Note: the PDK is modified. The flow below ran on IHP SG13G2 with a modified .lib file, in which the cells' delays, pin capacitances and power were randomly rescaled. The results are therefore not those of the original IHP SG13G2. The other PDK files (.lef, .gds, wire RC) are unchanged.

==> src/rtl/l1_pkg.sv <==
// Shared constants and types for the L1 stream buffer fill (write) and read ports.
package l1_pkg;

    localparam int unsigned nstrms       = 64;
    localparam int unsigned nstrms_width = $clog2(nstrms);
    localparam int unsigned nlines       = 4;
    localparam int unsigned nlines_width = $clog2(nlines);
    localparam int unsigned cl_size      = 8;
    localparam int unsigned word_width   = 64;
    localparam int unsigned addr_width   = nstrms_width + nlines_width;
    localparam int unsigned line_width   = cl_size * word_width;

    typedef struct packed {
        logic [nstrms_width-1:0] sid;
        logic [nlines_width-1:0] line;
    } line_addr_t;

    typedef logic [line_width-1:0] cl_data_t;
    typedef logic [nstrms-1:0]     strm_vec_t;

endpackage

==> src/rtl/l1_wr_port_if.sv <==
// Fill-side bus of the L1 write port: L2 line input, BRAM write output, per-stream flags.
interface l1_wr_port_if;
    import l1_pkg::*;

    logic                    i_fill_v;
    logic                    i_fill_r;
    logic [nstrms_width-1:0] i_fill_sid;
    cl_data_t                i_fill_data;
    logic                    i_fill_end;
    logic                    o_wr_v;
    logic                    o_wr_r;
    line_addr_t              o_wr_addr;
    cl_data_t                o_wr_data;
    strm_vec_t               i_line_free;
    strm_vec_t               i_strm_rst;
    strm_vec_t               o_line_v;
    strm_vec_t               o_full;
    strm_vec_t               o_single_v;
    strm_vec_t               o_rst_end;
    logic                    o_err;

    modport slave (
        input  i_fill_v, i_fill_sid, i_fill_data, i_fill_end, o_wr_r, i_line_free, i_strm_rst,
        output i_fill_r, o_wr_v, o_wr_addr, o_wr_data, o_line_v, o_full, o_single_v, o_rst_end,
               o_err
    );

    modport master (
        output i_fill_v, i_fill_sid, i_fill_data, i_fill_end, o_wr_r, i_line_free, i_strm_rst,
        input  i_fill_r, o_wr_v, o_wr_addr, o_wr_data, o_line_v, o_full, o_single_v, o_rst_end,
               o_err
    );

endinterface

==> src/rtl/l1_wr_strm_state.sv <==
// Per-stream write pointer, line occupancy count and end-of-stream flag.
module l1_wr_strm_state
    import l1_pkg::*;
(
    input  logic                    clk,
    input  logic                    reset,
    input  logic                    wr,
    input  logic                    free,
    input  logic                    wr_end,
    input  logic                    strm_rst,
    output logic [nlines_width-1:0] wr_line,
    output logic                    line_v,
    output logic                    full,
    output logic                    single_v,
    output logic                    end_flag,
    output logic                    err
);

    localparam logic [nlines_width:0] cnt_full = (nlines_width + 1)'(nlines);
    localparam logic [nlines_width:0] cnt_one  = (nlines_width + 1)'(1);

    logic [nlines_width:0]   count_q, count_d;
    logic [nlines_width-1:0] wr_line_q;
    logic                    line_v_q, full_q, single_q, end_q;

    always_comb begin
        count_d = count_q;
        err     = 1'b0;
        if (strm_rst) begin
            count_d = '0;
        end else if (wr && !free) begin
            count_d = count_q + 1'b1;
        end else if (free && !wr) begin
            if (count_q == '0) err = 1'b1;
            else               count_d = count_q - 1'b1;
        end
    end

    always_ff @(posedge clk) begin
        if (reset) begin
            count_q   <= '0;
            wr_line_q <= '0;
            line_v_q  <= 1'b0;
            full_q    <= 1'b0;
            single_q  <= 1'b0;
            end_q     <= 1'b0;
        end else begin
            count_q  <= count_d;
            line_v_q <= wr;
            // Flags decode the next count so they never lag the write that fills the stream.
            full_q   <= (count_d == cnt_full);
            single_q <= (count_d == cnt_one);
            if (strm_rst) begin
                wr_line_q <= '0;
                end_q     <= 1'b0;
            end else if (wr) begin
                wr_line_q <= wr_line_q + 1'b1;
                end_q     <= end_q | wr_end;
            end
        end
    end

    assign wr_line  = wr_line_q;
    assign line_v   = line_v_q;
    assign full     = full_q;
    assign single_v = single_q;
    assign end_flag = end_q;

endmodule

==> src/rtl/l1_wr_port.sv <==
// L1 stream buffer fill port: one s1 register, BRAM line write issue and per-stream tracking.
module l1_wr_port
    import l1_pkg::*;
(
    input logic          clk,
    input logic          reset,
    l1_wr_port_if.slave  bus
);

    logic                    s1_v_q;
    logic [nstrms_width-1:0] s1_sid_q;
    cl_data_t                s1_data_q;
    logic                    s1_end_q;
    logic                    err_q;

    logic [nlines_width-1:0] wr_line [nstrms];
    strm_vec_t               wr_hit, line_v, full, single_v, end_flag, strm_err;

    logic       wr_v, wr_hs, drop, late_fill, s1_done, fill_r;
    line_addr_t wr_addr;
    cl_data_t   wr_data;

    // A stream reset on the held line's stream discards it silently, so it also blocks the write.
    assign drop      = s1_v_q & bus.i_strm_rst[s1_sid_q];
    assign late_fill = s1_v_q & end_flag[s1_sid_q] & ~drop;
    assign wr_v      = s1_v_q & ~full[s1_sid_q] & ~end_flag[s1_sid_q] & ~bus.i_strm_rst[s1_sid_q];
    assign wr_hs     = wr_v & bus.o_wr_r;
    assign s1_done   = wr_hs | drop | late_fill;
    assign fill_r    = ~s1_v_q | s1_done;
    assign wr_hit    = strm_vec_t'(wr_hs) << s1_sid_q;

    always_ff @(posedge clk) begin
        if (reset) begin
            s1_v_q    <= 1'b0;
            s1_sid_q  <= '0;
            s1_data_q <= '0;
            s1_end_q  <= 1'b0;
            err_q     <= 1'b0;
        end else begin
            if (bus.i_fill_v && fill_r) begin
                s1_v_q    <= 1'b1;
                s1_sid_q  <= bus.i_fill_sid;
                s1_data_q <= bus.i_fill_data;
                s1_end_q  <= bus.i_fill_end;
            end else if (s1_done) begin
                s1_v_q <= 1'b0;
            end
            err_q <= err_q | late_fill | (|strm_err);
        end
    end

    always_comb begin
        wr_addr = '0;
        wr_data = '0;
        if (wr_v) begin
            wr_addr.sid  = s1_sid_q;
            wr_addr.line = wr_line[s1_sid_q];
            wr_data      = s1_data_q;
        end
    end

    for (genvar s = 0; s < nstrms; s++) begin : g_strm
        l1_wr_strm_state u_state (
            .clk      (clk),
            .reset    (reset),
            .wr       (wr_hit[s]),
            .free     (bus.i_line_free[s]),
            .wr_end   (s1_end_q),
            .strm_rst (bus.i_strm_rst[s]),
            .wr_line  (wr_line[s]),
            .line_v   (line_v[s]),
            .full     (full[s]),
            .single_v (single_v[s]),
            .end_flag (end_flag[s]),
            .err      (strm_err[s])
        );
    end

    assign bus.i_fill_r   = fill_r;
    assign bus.o_wr_v     = wr_v;
    assign bus.o_wr_addr  = wr_addr;
    assign bus.o_wr_data  = wr_data;
    assign bus.o_line_v   = line_v;
    assign bus.o_full     = full;
    assign bus.o_single_v = single_v;
    assign bus.o_rst_end  = end_flag;
    assign bus.o_err      = err_q;

endmodule

==> src/flat_wrapper.sv <==
// flat-port wrapper written by rule: the top's interface ports become plain ports
module l1_wr_port_flat import l1_pkg::*;
  (clk, reset, bus_i_fill_v, bus_i_fill_sid, bus_i_fill_data, bus_i_fill_end, bus_o_wr_r, bus_i_line_free, bus_i_strm_rst, bus_i_fill_r, bus_o_wr_v, bus_o_wr_addr, bus_o_wr_data, bus_o_line_v, bus_o_full, bus_o_single_v, bus_o_rst_end, bus_o_err);
  l1_wr_port_if bus_i ();
  input logic clk;
  input logic reset;
  input wire logic [$bits(bus_i.i_fill_v)-1:0] bus_i_fill_v;
  input wire logic [$bits(bus_i.i_fill_sid)-1:0] bus_i_fill_sid;
  input wire logic [$bits(bus_i.i_fill_data)-1:0] bus_i_fill_data;
  input wire logic [$bits(bus_i.i_fill_end)-1:0] bus_i_fill_end;
  input wire logic [$bits(bus_i.o_wr_r)-1:0] bus_o_wr_r;
  input wire logic [$bits(bus_i.i_line_free)-1:0] bus_i_line_free;
  input wire logic [$bits(bus_i.i_strm_rst)-1:0] bus_i_strm_rst;
  output wire logic [$bits(bus_i.i_fill_r)-1:0] bus_i_fill_r;
  output wire logic [$bits(bus_i.o_wr_v)-1:0] bus_o_wr_v;
  output wire logic [$bits(bus_i.o_wr_addr)-1:0] bus_o_wr_addr;
  output wire logic [$bits(bus_i.o_wr_data)-1:0] bus_o_wr_data;
  output wire logic [$bits(bus_i.o_line_v)-1:0] bus_o_line_v;
  output wire logic [$bits(bus_i.o_full)-1:0] bus_o_full;
  output wire logic [$bits(bus_i.o_single_v)-1:0] bus_o_single_v;
  output wire logic [$bits(bus_i.o_rst_end)-1:0] bus_o_rst_end;
  output wire logic [$bits(bus_i.o_err)-1:0] bus_o_err;
  assign bus_i.i_fill_v = bus_i_fill_v;
  assign bus_i.i_fill_sid = bus_i_fill_sid;
  assign bus_i.i_fill_data = bus_i_fill_data;
  assign bus_i.i_fill_end = bus_i_fill_end;
  assign bus_i.o_wr_r = bus_o_wr_r;
  assign bus_i.i_line_free = bus_i_line_free;
  assign bus_i.i_strm_rst = bus_i_strm_rst;
  assign bus_i_fill_r = bus_i.i_fill_r;
  assign bus_o_wr_v = bus_i.o_wr_v;
  assign bus_o_wr_addr = bus_i.o_wr_addr;
  assign bus_o_wr_data = bus_i.o_wr_data;
  assign bus_o_line_v = bus_i.o_line_v;
  assign bus_o_full = bus_i.o_full;
  assign bus_o_single_v = bus_i.o_single_v;
  assign bus_o_rst_end = bus_i.o_rst_end;
  assign bus_o_err = bus_i.o_err;
  l1_wr_port u_core (.clk(clk), .reset(reset), .bus(bus_i));
endmodule
==> config.mk <==
export PLATFORM = ihp-sg13g2
export DESIGN_NAME = l1_wr_port_flat
export DESIGN_NICKNAME = d
export VERILOG_FILES = /design/src/rtl/l1_pkg.sv /design/src/rtl/l1_wr_port_if.sv /design/src/rtl/l1_wr_strm_state.sv /design/src/rtl/l1_wr_port.sv /design/src/flat_wrapper.sv
export SDC_FILE = /design/constraint.sdc
export NUM_CORES = 2
export LEC_CHECK = 0
export BUFFER_PORTS_ARGS = -buffer_cell sg13g2_buf_2
export CAP_MARGIN = 15
export CORE_MARGIN = 20
export CORE_UTILIZATION = 50
export CTS_CLUSTER_DIAMETER = 80
export DETAILED_ROUTE_END_ITERATION = 10
export LIB_FILES = /design/modified/sg13g2_stdcell_typ_1p20V_25C.lib
export PLACE_DENSITY = 0.75
export SLEW_MARGIN = 20
export SYNTH_ARGS = -nofsm -noshare
export SYNTH_HDL_FRONTEND = slang
export SYNTH_SLANG_ARGS = --single-unit
==> constraint.sdc <==
create_clock -name clk -period 10.6 [get_ports clk]
set_input_delay 1.59 -clock clk [delete_from_list [all_inputs] [get_ports clk]]
set_output_delay 1.59 -clock clk [all_outputs]
set_load 0.03 [all_outputs]
==> ihp-sg13g2_excerpts/config.mk <==
# From ihp-sg13g2/config.mk (excerpt)
# A value set with ?= is a default, which the design's own settings replace.
export DONT_USE_CELLS += \
sg13g2_lgcp_1 \
sg13g2_sighold \
sg13g2_slgcp_1 \
sg13g2_dfrbp_2
export IO_PLACER_V ?= Metal2
export IO_PLACER_H ?= Metal3
export MIN_ROUTING_LAYER    ?= Metal2
export MAX_ROUTING_LAYER    ?= Metal5
==> ihp-sg13g2_excerpts/tech.lef <==
# From ihp-sg13g2/lef/sg13g2_tech.lef (excerpt)
LAYER Metal1
  TYPE ROUTING ;
  DIRECTION HORIZONTAL ;
  PITCH 0.42 ;
  WIDTH 0.16 ;
END Metal1
LAYER Metal2
  TYPE ROUTING ;
  DIRECTION VERTICAL ;
  PITCH 0.48 ;
  WIDTH 0.20 ;
END Metal2
LAYER Metal3
  TYPE ROUTING ;
  DIRECTION HORIZONTAL ;
  PITCH 0.42 ;
  WIDTH 0.20 ;
END Metal3
LAYER Metal4
  TYPE ROUTING ;
  DIRECTION VERTICAL ;
  PITCH 0.48 ;
  WIDTH 0.20 ;
END Metal4
LAYER Metal5
  TYPE ROUTING ;
  DIRECTION HORIZONTAL ;
  PITCH 0.42 ;
  WIDTH 0.20 ;
END Metal5
# From ihp-sg13g2/lef/sg13g2_stdcell.lef (excerpt)
SITE CoreSite
  CLASS CORE ;
  SIZE 0.48 BY 3.78 ;
END CoreSite
==> ihp-sg13g2_excerpts/setRC.tcl <==
# From ihp-sg13g2/setRC.tcl (excerpt)
# kohm/um and pF/um, for estimates until the routed wires are extracted.
set_layer_rc -layer Metal2 -resistance 2.53519E-03 -capacitance 1.69121E-04
set_layer_rc -layer Metal3 -resistance 1.54329E-03 -capacitance 1.82832E-04
set_layer_rc -layer Metal4 -resistance 6.31424E-04 -capacitance 1.66454E-04
set_layer_rc -layer Metal5 -resistance 6.84051E-04 -capacitance 8.57431E-05
set_wire_rc -signal -resistance 2.07259E-03 -capacitance 1.73072E-04
set_wire_rc -clock -resistance 2.48603E-03 -capacitance 1.44812E-04
==> ihp-sg13g2_excerpts/modified/cells.lib <==
/* modified .lib: these are not the original PDK's values */
/* Excerpt of the modified library that the flow read. Cells: for some kinds of gate, the type with
   the most total area after synthesis. Some cells of the worst setup path after synthesis are
   included. Delay tables are given for some arcs of that path, cut to the rows and columns near its
   slews and loads. Where several tables fit an arc's edges, the slowest sets its delay; tables that
   set no delay on this path are left out. The other tables are samples, cut to their first index
   points. Everything else is left out. */
/* /design/modified/sg13g2_stdcell_typ_1p20V_25C.lib (modified) */
library (sg13g2_stdcell_typ_1p20V_25C) {
  delay_model : table_lookup;
  capacitive_load_unit (1,pf);
  leakage_power_unit : "1pW";
  time_unit : "1ns";
  voltage_unit : "1V";
  nom_voltage : 1.2;
  power_lut_template (POWER_7x7ds1) {
    variable_1 : input_transition_time;
    variable_2 : total_output_net_capacitance;
  }
  lu_table_template (TIMING_DELAY_7x7ds1) {
    variable_1 : input_net_transition;
    variable_2 : total_output_net_capacitance;
  }
  power_lut_template (passive_POWER_7x1ds1) {
    variable_1 : input_transition_time;
  }
  cell (sg13g2_a21oi_1) {
    area : 9.072;
    cell_leakage_power : 240.402;
    pin (Y) {
      direction : "output";
      function : "!((A1*A2)+B1)";
      internal_power () {
        related_pin : "B1";
        rise_power (POWER_7x7ds1) {
          index_1 ("0.0186, 0.0966");
          index_2 ("0.001, 0.0234, 0.039");
          values ( \
            "0.00443161, 0.00531581, 0.00523424", \
            "0.00431414, 0.00482402, 0.00491893" \
          );
        }
      }
    }
    pin (A1) {
      direction : "input";
      capacitance : 0.00277281;
    }
    pin (A2) {
      direction : "input";
      capacitance : 0.00280553;
    }
    pin (B1) {
      direction : "input";
      capacitance : 0.00264803;
    }
  }
  cell (sg13g2_a22oi_1) {
    area : 10.8486;
    pin (Y) {
      direction : "output";
      function : "!((A1*A2)+(B1*B2))";
      timing () {
        related_pin : "A1";
        timing_sense : negative_unate;
        timing_type : combinational;
        when : "(A2 * B1)";
        cell_fall (TIMING_DELAY_7x7ds1) {
          index_1 ("0.0966, 0.174, 0.3294");
          index_2 ("0.001, 0.0234");
          values ( \
            "0.101956, 0.24349", \
            "0.129265, 0.293619", \
            "0.16772, 0.373615" \
          );
        }
      }
    }
    pin (A1) {
      direction : "input";
      capacitance : 0.00285532;
    }
    pin (A2) {
      direction : "input";
      capacitance : 0.00284803;
    }
    pin (B1) {
      direction : "input";
      capacitance : 0.00279484;
    }
    pin (B2) {
      direction : "input";
      capacitance : 0.00277416;
    }
  }
  cell (sg13g2_and2_1) {
    area : 9.072;
    cell_leakage_power : 211.919;
    pin (X) {
      direction : "output";
      function : "(A*B)";
      timing () {
        related_pin : "B";
        timing_sense : positive_unate;
        timing_type : combinational;
        cell_rise (TIMING_DELAY_7x7ds1) {
          index_1 ("0.174, 0.3294");
          index_2 ("0.0234, 0.039");
          values ( \
            "0.368011, 0.451047", \
            "0.430574, 0.513462" \
          );
        }
      }
    }
    pin (A) {
      direction : "input";
      capacitance : 0.00284767;
    }
    pin (B) {
      direction : "input";
      capacitance : 0.00284045;
    }
  }
  cell (sg13g2_buf_1) {
    area : 7.2576;
    cell_leakage_power : 211.809;
    pin (X) {
      direction : "output";
      function : "A";
      timing () {
        related_pin : "A";
        timing_sense : positive_unate;
        timing_type : combinational;
        cell_rise (TIMING_DELAY_7x7ds1) {
          index_1 ("0.0186, 0.0966, 0.174");
          index_2 ("0.039, 0.0648");
          values ( \
            "0.197025, 0.286216", \
            "0.239165, 0.328216", \
            "0.265785, 0.354986" \
          );
        }
      }
    }
    pin (A) {
      direction : "input";
      capacitance : 0.00269343;
    }
  }
  cell (sg13g2_dfrbpq_1) {
    area : 48.9888;
    cell_leakage_power : 1153.77;
    pin (Q) {
      direction : "output";
      function : "IQ";
      timing () {
        related_pin : "CLK";
        timing_sense : non_unate;
        timing_type : rising_edge;
        cell_rise (TIMING_DELAY_7x7ds1) {
          index_1 ("0.0186, 0.0966");
          index_2 ("0.001, 0.0234");
          values ( \
            "0.17038, 0.241496", \
            "0.211332, 0.283075" \
          );
        }
      }
    }
    pin (CLK) {
      direction : "input";
      capacitance : 0.00249271;
      internal_power () {
        rise_power (passive_POWER_7x1ds1) {
          index_1 ("0.0186, 0.0966");
          values ( \
            "0.0125934, 0.012153" \
          );
        }
      }
    }
    pin (D) {
      direction : "input";
      capacitance : 0.00127766;
    }
    pin (RESET_B) {
      direction : "input";
      capacitance : 0.00457799;
    }
    ff (IQ,IQN) {
      clear : "RESET_B'";
      clocked_on : "CLK";
      next_state : "D";
    }
  }
  cell (sg13g2_inv_1) {
    area : 5.4432;
    cell_leakage_power : 156.248;
    pin (Y) {
      direction : "output";
      function : "!(A)";
    }
    pin (A) {
      direction : "input";
      capacitance : 0.00283878;
    }
  }
  cell (sg13g2_inv_4) {
    area : 10.8864;
    pin (Y) {
      direction : "output";
      function : "!(A)";
      timing () {
        related_pin : "A";
        timing_sense : negative_unate;
        timing_type : combinational;
        cell_rise (TIMING_DELAY_7x7ds1) {
          index_1 ("0.0186, 0.0966");
          index_2 ("0.001, 0.0936, 0.156");
          values ( \
            "0.0312477, 0.157846, 0.239016", \
            "0.0580934, 0.237161, 0.321472" \
          );
        }
      }
    }
    pin (A) {
      direction : "input";
      capacitance : 0.0111089;
    }
  }
  cell (sg13g2_mux2_1) {
    area : 18.144;
    cell_leakage_power : 453.264;
    pin (X) {
      direction : "output";
      function : "(!S*A0)+(S*A1)";
      timing () {
        related_pin : "A1";
        timing_sense : positive_unate;
        timing_type : combinational;
        cell_fall (TIMING_DELAY_7x7ds1) {
          index_1 ("0.0186, 0.0966, 0.174");
          index_2 ("0.001, 0.0234");
          values ( \
            "0.180408, 0.319488", \
            "0.239336, 0.380253", \
            "0.28402, 0.42889" \
          );
        }
      }
    }
    pin (A0) {
      direction : "input";
      capacitance : 0.00294738;
    }
    pin (A1) {
      direction : "input";
      capacitance : 0.00305769;
    }
    pin (S) {
      direction : "input";
      capacitance : 0.00535333;
    }
  }
  cell (sg13g2_nand2_1) {
    area : 7.2576;
    cell_leakage_power : 167.366;
    pin (Y) {
      direction : "output";
      function : "!(A*B)";
      timing () {
        related_pin : "A";
        timing_sense : negative_unate;
        timing_type : combinational;
        cell_rise (TIMING_DELAY_7x7ds1) {
          index_1 ("0.0186, 0.0966");
          index_2 ("0.001, 0.0234, 0.039");
          values ( \
            "0.0299878, 0.114656, 0.171727", \
            "0.0576914, 0.170957, 0.230064" \
          );
        }
      }
      internal_power () {
        related_pin : "B";
        rise_power (POWER_7x7ds1) {
          index_1 ("0.0186, 0.0966, 0.174");
          index_2 ("0.001, 0.0234, 0.039");
          values ( \
            "0.00257032, 0.00276473, 0.00273221", \
            "0.00236931, 0.00258536, 0.0025922", \
            "0.0025226, 0.0025041, 0.00255299" \
          );
        }
      }
    }
    pin (A) {
      direction : "input";
      capacitance : 0.00346312;
    }
    pin (B) {
      direction : "input";
      capacitance : 0.00357374;
    }
  }
  cell (sg13g2_nor3_1) {
    area : 9.072;
    cell_leakage_power : 156.889;
    pin (Y) {
      direction : "output";
      function : "!(A+B+C)";
    }
    pin (A) {
      direction : "input";
      capacitance : 0.0040046;
    }
    pin (B) {
      direction : "input";
      capacitance : 0.00401961;
    }
    pin (C) {
      direction : "input";
      capacitance : 0.00385535;
    }
  }
  cell (sg13g2_nor4_1) {
    area : 10.8864;
    pin (Y) {
      direction : "output";
      function : "!(A+B+C+D)";
      timing () {
        related_pin : "B";
        timing_sense : negative_unate;
        timing_type : combinational;
        cell_fall (TIMING_DELAY_7x7ds1) {
          index_1 ("0.0966, 0.174, 0.3294");
          index_2 ("0.001, 0.0234");
          values ( \
            "0.112524, 0.23408", \
            "0.147493, 0.300226", \
            "0.195438, 0.401343" \
          );
        }
      }
    }
    pin (A) {
      direction : "input";
      capacitance : 0.00397238;
    }
    pin (B) {
      direction : "input";
      capacitance : 0.00399399;
    }
    pin (C) {
      direction : "input";
      capacitance : 0.0039532;
    }
    pin (D) {
      direction : "input";
      capacitance : 0.00376734;
    }
  }
  cell (sg13g2_o21ai_1) {
    area : 9.072;
    cell_leakage_power : 177.296;
    pin (Y) {
      direction : "output";
      function : "!((A1+A2)*B1)";
      timing () {
        related_pin : "A1";
        timing_sense : negative_unate;
        timing_type : combinational;
        cell_rise (TIMING_DELAY_7x7ds1) {
          index_1 ("0.0186, 0.0966, 0.174");
          index_2 ("0.001, 0.0234");
          values ( \
            "0.0882308, 0.295188", \
            "0.12586, 0.337962", \
            "0.150327, 0.37457" \
          );
        }
      }
    }
    pin (A1) {
      direction : "input";
      capacitance : 0.00438302;
    }
    pin (A2) {
      direction : "input";
      capacitance : 0.00434278;
    }
    pin (B1) {
      direction : "input";
      capacitance : 0.00417252;
    }
  }
  cell (sg13g2_or3_1) {
    area : 12.7008;
    pin (X) {
      direction : "output";
      function : "(A+B+C)";
      timing () {
        related_pin : "B";
        timing_sense : positive_unate;
        timing_type : combinational;
        cell_fall (TIMING_DELAY_7x7ds1) {
          index_1 ("0.0186, 0.0966, 0.174");
          index_2 ("0.001, 0.0234");
          values ( \
            "0.172944, 0.274177", \
            "0.210967, 0.312561", \
            "0.239178, 0.342908" \
          );
        }
      }
    }
    pin (A) {
      direction : "input";
      capacitance : 0.00329467;
    }
    pin (B) {
      direction : "input";
      capacitance : 0.00321009;
    }
    pin (C) {
      direction : "input";
      capacitance : 0.00305191;
    }
  }
  cell (sg13g2_or4_1) {
    area : 14.5152;
    cell_leakage_power : 191.128;
    pin (X) {
      direction : "output";
      function : "(A+B+C+D)";
    }
    pin (A) {
      direction : "input";
      capacitance : 0.00328657;
    }
    pin (B) {
      direction : "input";
      capacitance : 0.00317138;
    }
    pin (C) {
      direction : "input";
      capacitance : 0.00312978;
    }
    pin (D) {
      direction : "input";
      capacitance : 0.00302551;
    }
  }
  cell (sg13g2_tiehi) {
    area : 7.2576;
    cell_leakage_power : 91.1638;
    pin (L_HI) {
      direction : "output";
      function : "1";
    }
  }
  cell (sg13g2_xnor2_1) {
    area : 14.5152;
    cell_leakage_power : 410.958;
    pin (Y) {
      direction : "output";
      function : "!(A^B)";
      timing () {
        related_pin : "A";
        timing_sense : non_unate;
        timing_type : combinational;
        cell_rise (TIMING_DELAY_7x7ds1) {
          index_1 ("0.0186, 0.0966, 0.174");
          index_2 ("0.001, 0.0234");
          values ( \
            "0.0745227, 0.255389", \
            "0.112255, 0.299459", \
            "0.135695, 0.337523" \
          );
        }
      }
    }
    pin (A) {
      direction : "input";
      capacitance : 0.00708346;
    }
    pin (B) {
      direction : "input";
      capacitance : 0.00641127;
    }
  }
}
Results with the modified .lib:
* Yosys cells after proc, flatten, opt, wreduce, memory -nomap -nowiden
Index checks and enable logic that the tools add are counted.
** Operators by class
- $add $sub $neg :: 192
- Multiply operators :: 0
- Divide/modulo/power cells :: 0
- Order comparisons :: 2
- Eq/ne operators :: 128
- Shifts and indexed selects :: 1
- Multiplexer cells :: 525
- Bitwise gates (word level) :: 82
- Reductions and logical operators :: 387
** Operators by type and width (count)
- 2-to-1 mux 3 bit :: 256
- 2-to-1 mux 512 bit :: 1
- 2-to-1 mux 1 bit :: 261
- adder 3 x 1 -> 3 bit, second input constant :: 64
- == test 3 x 1 -> 1 bit, second input constant :: 64
- == test 3 bit, second input constant :: 64
- zero test 3 bit :: 64
- subtractor 3 x 1 -> 3 bit, second input constant :: 64
- logical AND 1 bit :: 129
- adder 2 x 1 -> 2 bit, second input constant :: 64
- zero test 1 bit :: 128
- OR reduction 2 bit :: 64
- bitwise OR 1 bit :: 69
- OR reduction 64 bit :: 1
- << shifter 1 x 6 -> 64 bit :: 1
- binary-select mux 1 bit (select 6 bit) :: 3
- binary-select mux 2 bit (select 6 bit) :: 1
- 2-to-1 mux 8 bit :: 1
- AND 1 bit :: 7
- greater-or-equal comparator 7 bit, second input constant :: 1
- < comparator 6 x 7 -> 1 bit, second input constant :: 1
- NOT 6 -> 7 bit :: 1
- NOT 1 bit :: 5
- 2-to-1 mux 2 bit :: 2
- nonzero test 2 bit :: 1
** Storage, ports and cells
- Register bits :: 1097
- Latch bits :: 0
- Bits in writable memories :: 0
- Memory bits (read-only) :: 0
- Bits of input ports :: 651
- Word-level logic and storage cells :: 1706
- Memories :: 0

* Depth between registers and ports, before layout
- Word-level depth :: 15
- Gate-level depth with buffers :: 21
- Depth with buffers taken out :: 11

* Cells and area by module
A second synthesis with hierarchy kept.
** Second synthesis, totals
- Cells, all modules :: 6555
- Area total of the unflattened synthesis :: 114286.2 µm²
** Modules (own cells, without submodules)
- l1_wr_port :: instances 1, cells each 3224, area an instance 59764.1 µm², seq. area each 25523.2 µm²
- l1_wr_strm_state at u_core.g_strm[0].u_state ... :: instances 63, cells each 52, area an instance 850.9 µm², seq. area each 440.9 µm²
- l1_wr_strm_state at u_core.g_strm[6].u_state :: instances 1, cells each 55, area an instance 914.4 µm², seq. area each 440.9 µm²

* Worst setup path after synthesis
No wires, ideal clock.
- Path kind :: input to output
- From :: input bus_i_strm_rst[55]
- To :: output bus_o_wr_data[171]
- Arrival time :: 4527 ps
- Required time :: 9010 ps
- Slack :: 4483 ps
- Cell stages on the path :: 15
- Cells stage by stage :: buf_1 > mux2_1 > nor2_1 > nor4_1 > nor4_2 > a22oi_1 > buf_4 > or3_1 > buf_2 > inv_4 > buf_4 > buf_2 > buf_2 > buf_1 > and2_1
** Between the ends
- Longest elaborated chain between the ends :: 5
** Ends and longest elaborated chain
- from (decl) :: RTL line flat_wrapper.sv:13 : input wire logic [$bits(bus_i.i_strm_rst)-1:0] bus_i_strm_rst;
- binary-select mux 1 bit (select 6 bit) :: RTL line l1_wr_port.sv:26 : assign wr_v = s1_v_q & ~full[s1_sid_q] & ~end_flag[s1_sid_q] & ~bus.i_strm_rst[s1_sid_q];
- 2-to-1 mux 1 bit (implied by the code) :: RTL line l1_wr_port.sv:26
- NOT 1 bit :: RTL line l1_wr_port.sv:26
- AND 1 bit :: RTL line l1_wr_port.sv:26
- via bus_o_wr_v :: RTL line flat_wrapper.sv:15 : output wire logic [$bits(bus_i.o_wr_v)-1:0] bus_o_wr_v;
- 2-to-1 mux 512 bit :: RTL line l1_wr_port.sv:55 : if (wr_v) begin
- to (decl) :: RTL line flat_wrapper.sv:17 : output wire logic [$bits(bus_i.o_wr_data)-1:0] bus_o_wr_data;
The timed path passes the listed nets, and every way through them passes these cells. The select of a mux whose other input is x is not followed.

* Worst setup path after layout
- From :: register u_core.s1_sid_q[2]
- To :: output bus_o_wr_data[353]
** Between the ends
- Longest elaborated chain between the ends :: 7
- Elaborated cells on any way between the ends :: 13
** Ends and longest elaborated chain
- from (decl) :: RTL line l1_wr_port.sv:11 : logic [nstrms_width-1:0] s1_sid_q;
- from (signal assigned) :: RTL line l1_wr_port.sv:42 : s1_sid_q <= bus.i_fill_sid;
- binary-select mux 1 bit (select 6 bit) :: RTL line l1_wr_port.sv:26
- 2-to-1 mux 1 bit (implied by the code) :: RTL line l1_wr_port.sv:26
- NOT 1 bit :: RTL line l1_wr_port.sv:26
- AND 1 bit (2 in series) :: RTL line l1_wr_port.sv:26
- AND 1 bit * :: RTL line l1_wr_port.sv:26
- 2-to-1 mux 512 bit * :: RTL line l1_wr_port.sv:55
Mark *: on every way between the ends. The rest lies on a longest branch, timed or not. The select of a mux whose other input is x is not followed.

* Use of the excerpt's cells after synthesis
** Cells by type
- dfrbpq_1 :: count 1097, area of all instances 53740.7 µm²
- nand2_1 :: count 1325, area of all instances 9616.3 µm²
- a21oi_1 :: count 737, area of all instances 6686.1 µm²
- and2_1 :: count 631, area of all instances 5724.4 µm²
- buf_1 :: count 767, area of all instances 5566.6 µm²
- mux2_1 :: count 198, area of all instances 3592.5 µm²
- nor3_1 :: count 310, area of all instances 2812.3 µm²
- o21ai_1 :: count 165, area of all instances 1496.9 µm²
- nor4_1 :: count 96, area of all instances 1045.1 µm²
- xnor2_1 :: count 69, area of all instances 1001.5 µm²
- or4_1 :: count 67, area of all instances 972.5 µm²
- inv_1 :: count 81, area of all instances 440.9 µm²
- a22oi_1 :: count 33, area of all instances 358.0 µm²
- or3_1 :: count 6, area of all instances 76.2 µm²
- inv_4 :: count 2, area of all instances 21.8 µm²
- tiehi :: count 1, area of all instances 7.3 µm²
- other types (25) :: count 1432, area of all instances 18298.2 µm²
- all cells :: count 7017, area of all instances 111457.3 µm²

* Slew, load and delay along the worst setup path after synthesis
No wires, ideal clock.
** Start of the path
- Path kind :: input to output
- Arrival at the input port :: 1.5900 ns
** Arc by arc
- buf_1 :: pins A -> X, transitions fall -> fall, slew at the input 0.0000 ns, output load 0.0384 pF, arc delay 0.1652 ns, arrival at the output 1.7552 ns
- mux2_1 :: pins A1 -> X, transitions fall -> fall, slew at the input 0.1541 ns, output load 0.0038 pF, arc delay 0.2904 ns, arrival at the output 2.0456 ns
- nor2_1 :: pins B -> Y, transitions fall -> rise, slew at the input 0.0774 ns, output load 0.0040 pF, arc delay 0.1281 ns, arrival at the output 2.1737 ns
- nor4_1 :: pins B -> Y, transitions rise -> fall, slew at the input 0.1118 ns, output load 0.0078 pF, arc delay 0.1578 ns, arrival at the output 2.3315 ns
- nor4_2 :: pins A -> Y, transitions fall -> rise, slew at the input 0.1092 ns, output load 0.0028 pF, arc delay 0.2692 ns, arrival at the output 2.6008 ns
- a22oi_1 :: pins A1 -> Y, transitions rise -> fall, slew at the input 0.1714 ns, output load 0.0042 pF, arc delay 0.1519 ns, arrival at the output 2.7526 ns
- buf_4 :: pins A -> X, transitions fall -> fall, slew at the input 0.1032 ns, output load 0.0260 pF, arc delay 0.1483 ns, arrival at the output 2.9009 ns
- or3_1 :: pins B -> X, transitions fall -> fall, slew at the input 0.0460 ns, output load 0.0031 pF, arc delay 0.1956 ns, arrival at the output 3.0966 ns
- buf_2 :: pins A -> X, transitions fall -> fall, slew at the input 0.0478 ns, output load 0.0180 pF, arc delay 0.1211 ns, arrival at the output 3.2177 ns
- inv_4 :: pins A -> Y, transitions fall -> rise, slew at the input 0.0510 ns, output load 0.0256 pF, arc delay 0.0818 ns, arrival at the output 3.2995 ns
- buf_4 :: pins A -> X, transitions rise -> rise, slew at the input 0.0726 ns, output load 0.0347 pF, arc delay 0.1581 ns, arrival at the output 3.4576 ns
- buf_2 :: pins A -> X, transitions rise -> rise, slew at the input 0.0654 ns, output load 0.0339 pF, arc delay 0.1605 ns, arrival at the output 3.6182 ns
- buf_2 :: pins A -> X, transitions rise -> rise, slew at the input 0.0990 ns, output load 0.0273 pF, arc delay 0.1676 ns, arrival at the output 3.7857 ns
- buf_1 :: pins A -> X, transitions rise -> rise, slew at the input 0.0843 ns, output load 0.0560 pF, arc delay 0.2912 ns, arrival at the output 4.0770 ns
- and2_1 :: pins B -> X, transitions rise -> rise, slew at the input 0.2918 ns, output load 0.0300 pF, arc delay 0.4505 ns, arrival at the output 4.5275 ns
** End of the path
- Arrival time :: 4.5275 ns
- Required time :: 9.0100 ns
- Slack :: 4.4825 ns

Results with the modified .lib:
==> results.tsv <==
metric	value	unit
status	complete, but fails checks	
failing checks	fanout limit	
period utilization	85.69	%
synthesis warning total	1	
Area contributors post-synth	dfrbpq_1 (48%), nand2_1 (8.6%), a21oi_1 (6.0%)	
Die Span X	512.1	um
kind of critical path	reg -> out	
CORE AREA	221200	um2
placed instance area	128500	um2
Metal3 global-route usage	33.36	%
DRT iter0 DRCs	6052	
cell taking the most area after synthesis	dfrbpq_1	
vias per cell	6.418	
largest net degree at the start of global routing	17	
Worst-path clk slew	30	ps
top cell type's share of synthesized area	48.22	%
reg2reg setup slack	2550	ps
register area share after synthesis	48.22	%
min Tclk post-route	9083	ps
worst hold endpoint	u_core.s1_data_q[177]$_SDFFE_PP0P_	
Metal4 Resource Use GR	2.663	%
total global routing overflow	0	
prevailing post-synth register cell	dfrbpq_1	
Num CTS Buffers	191	
total die area	262300	um2
pwr dens	97.24	nW/um2
Tap Count	0	
drc violations	0	
Placer Congestion	0.7648	
CP Max Fanout	8	
worst slew pin tran	1880	ps
1st-pass router iterations	5	
Layout Cells excl Fill	9448	
PortBufs	1429	
Layout Nets	10040	
Fillers	11230	
GR Util Metal2	39.91	%
count of pins over their slew limit	0	
first-pass GRT wire length	543500	um
Fin Hold WS	354.8	ps
Hold WC Path Type	reg -> reg	
f_max	110.1	MHz
FF-to-FF path depth	20	
Finished Cell Area	138200	um2
Hold Violations, Final	0	
io pins	1430	
initial antenna violation count	37	
library cells used by synthesis	41	
Worst Path Arrival	7490	ps
r2r startpoint	u_core.s1_sid_q[2]$_SDFFE_PP0P_	
Syn Area/Cell	15.88	um2
GRT busiest layer	Metal2	
RR Endpoint	u_core.g_strm[60].u_state.single_v$_SDFF_PP0_	
clock tree sinks	1097	
WL/cell	43.23	um
die height	512.1	um
Req. time, crit path	9010	ps
CP startpoint kind	flop	
LEAKAGE	10180	nW
VDD IR max	6945	uV
RSZ-0062 raised after global routing	false	
Clock Tree Buf Depth	4	
Resize count post-CTS	0	
most frequent cells in the layout	buf_2 (1431), nand2_1 (1325), dfrbpq_1 (1097), tiehi (1097), a21oi_1 (737)	
Synth Register Bits	1097	
Routed WL	408400	um
commonest non-fill, non-tap cell in the layout	buf_2	
Routed Antenna Nets	0	
HP Start	u_core.s1_data_q[177]$_SDFFE_PP0P_	
Detail Placement HPWL	353100	um
crit path capture type	output port	
MaxCap Viol Count	0	
gr usage total	19.25	%
normalized max-slew margin	25.01	%
Setup Buffers After CTS	0	
max-fanout violation count	1	
share of cells above drive strength 1	19.23	%
latest clock arrival within the worst-skew pair	580	ps
mapped cell area	111500	um2
effective utilization at floorplan	50.40	%
Rows	124	
CTS tree	built	
hold depth	2	
setup violators final	0	
area grow syn2layout	23.98	%
setup TNS	0	ps
clock skew	24.41	ps
via count	60640	
clk root buf	buf_16	
H-tree lvl count	5	
dpl cells	9200	
Pwr Total	0.01344	W
vias in the first global route	56670	
Post-Synthesis Cells	7017	
Post-CTS Hold Buffers	0	
## where the power goes
| part | internal, W | switching [W] | total [W] |
|---|---|---|---|
| combinational | 0.000393 | 0.000536 | 0.000930 |
| clock | 0.00437 | 0.00146 | 0.00583 |
| sequential | 0.00655 | 0.000120 | 0.00667 |
## metrics by stage
step	setup WS (ps)	util, %
after CTS	1684	62.42
after global placement	2608	58.11
after detailed placement	2365	58.11
final	1517	62.48
after floorplan	4483	-
after global routing	1081	62.46
## routing by layer
metal   part of all wire [%]  up-vias  routed length (um)
Metal1                     -    27810                   -
Metal2                    41    28680              165700
Metal3                    48     3767              195100
Metal4                   9.0      379               36850
Metal5                   2.6        -               10800
## worst max-delay path by stage
stage | from | endpoint | cells past startpoint
finish | u_core.s1_sid_q[2]$_SDFFE_PP0P_ | bus_o_wr_data[353] | 21
global route | u_core.s1_sid_q[2]$_SDFFE_PP0P_ | bus_o_wr_data[323] | 21
floorplan | bus_i_strm_rst[55] | bus_o_wr_data[171] | 15
detailed placement | u_core.s1_sid_q[2]$_SDFFE_PP0P_ | bus_o_wr_data[353] | 21
global placement | u_core.s1_sid_q[2]$_SDFFE_PP0P_ | bus_o_wr_data[50] | 21
CTS | u_core.s1_sid_q[2]$_SDFFE_PP0P_ | bus_o_wr_data[353] | 21
## kinds of logic (layout without fill, tap and decap cells)
family	count (synthesis)	count (layout)	share of synthesized area, %
AO/OA/AOI/OAI	980	980	8.207
other	1	1120	0.006512
multiplexers	299	299	6.204
AND/OR/NAND/NOR	3449	3449	27.62
buffers and inverters	1057	2369	8.003
flip-flops	1097	1097	48.22
XOR/XNOR	134	134	1.745
## layout make-up
class                   instances  area (um2)  share of cell area, %
repair buffers               2060       17550                  12.70
tie cells                    1097        7962                  5.762
inverters                      84       469.9                 0.3401
multi-input cells            4862       48800                  35.32
flip-flops and latches       1097       53740                  38.89
diodes                         23       125.2                0.09060
clock buffers                 220        9500                  6.875
clock inverters                 5       36.29                0.02626
## critical path, stage by stage (launching register included)
cell	delay, ps
dfrbpq_1	250
buf_1	320
buf_1	410
buf_1	320
buf_1	280
buf_1	330
buf_1	270
mux2_1	270
mux4_1	390
mux4_1	480
nor2_2	140
nor4_2	750
or3_1	570
inv_4	440
buf_1	290
buf_1	240
buf_1	190
buf_1	180
buf_1	190
buf_1	200
and2_1	230
buf_2	160
## registers in the layout, summed over array words and instances, names as in the netlist
name	cells
u_core.s1_end_q	1
u_core.g_strm.u_state.wr_line	128
u_core.g_strm.u_state.single_v	64
u_core.g_strm.u_state.line_v	64
u_core.g_strm.u_state.end_flag	64
u_core.s1_sid_q	6
u_core.bus.o_err	1
u_core.s1_data_q	512
u_core.s1_v_q	1
u_core.g_strm.u_state.full	64
u_core.g_strm.u_state.count_q	192
## synth_stat cells (67+ instances only)
cell and count:
o21ai_1 165, and2_1 631, or4_1 67, inv_1 81, nor4_2 92, nand2_1 1325, mux4_1 72, nand2b_1 119
buf_2 143, and3_1 83, nand3_1 100, a21oi_1 737, dfrbpq_1 1097, nor2b_1 143, mux2_1 198, buf_1 767
nor4_1 96, nor3_1 310, nor2_1 299, xnor2_1 69
(Power assumes the default switching activity.)
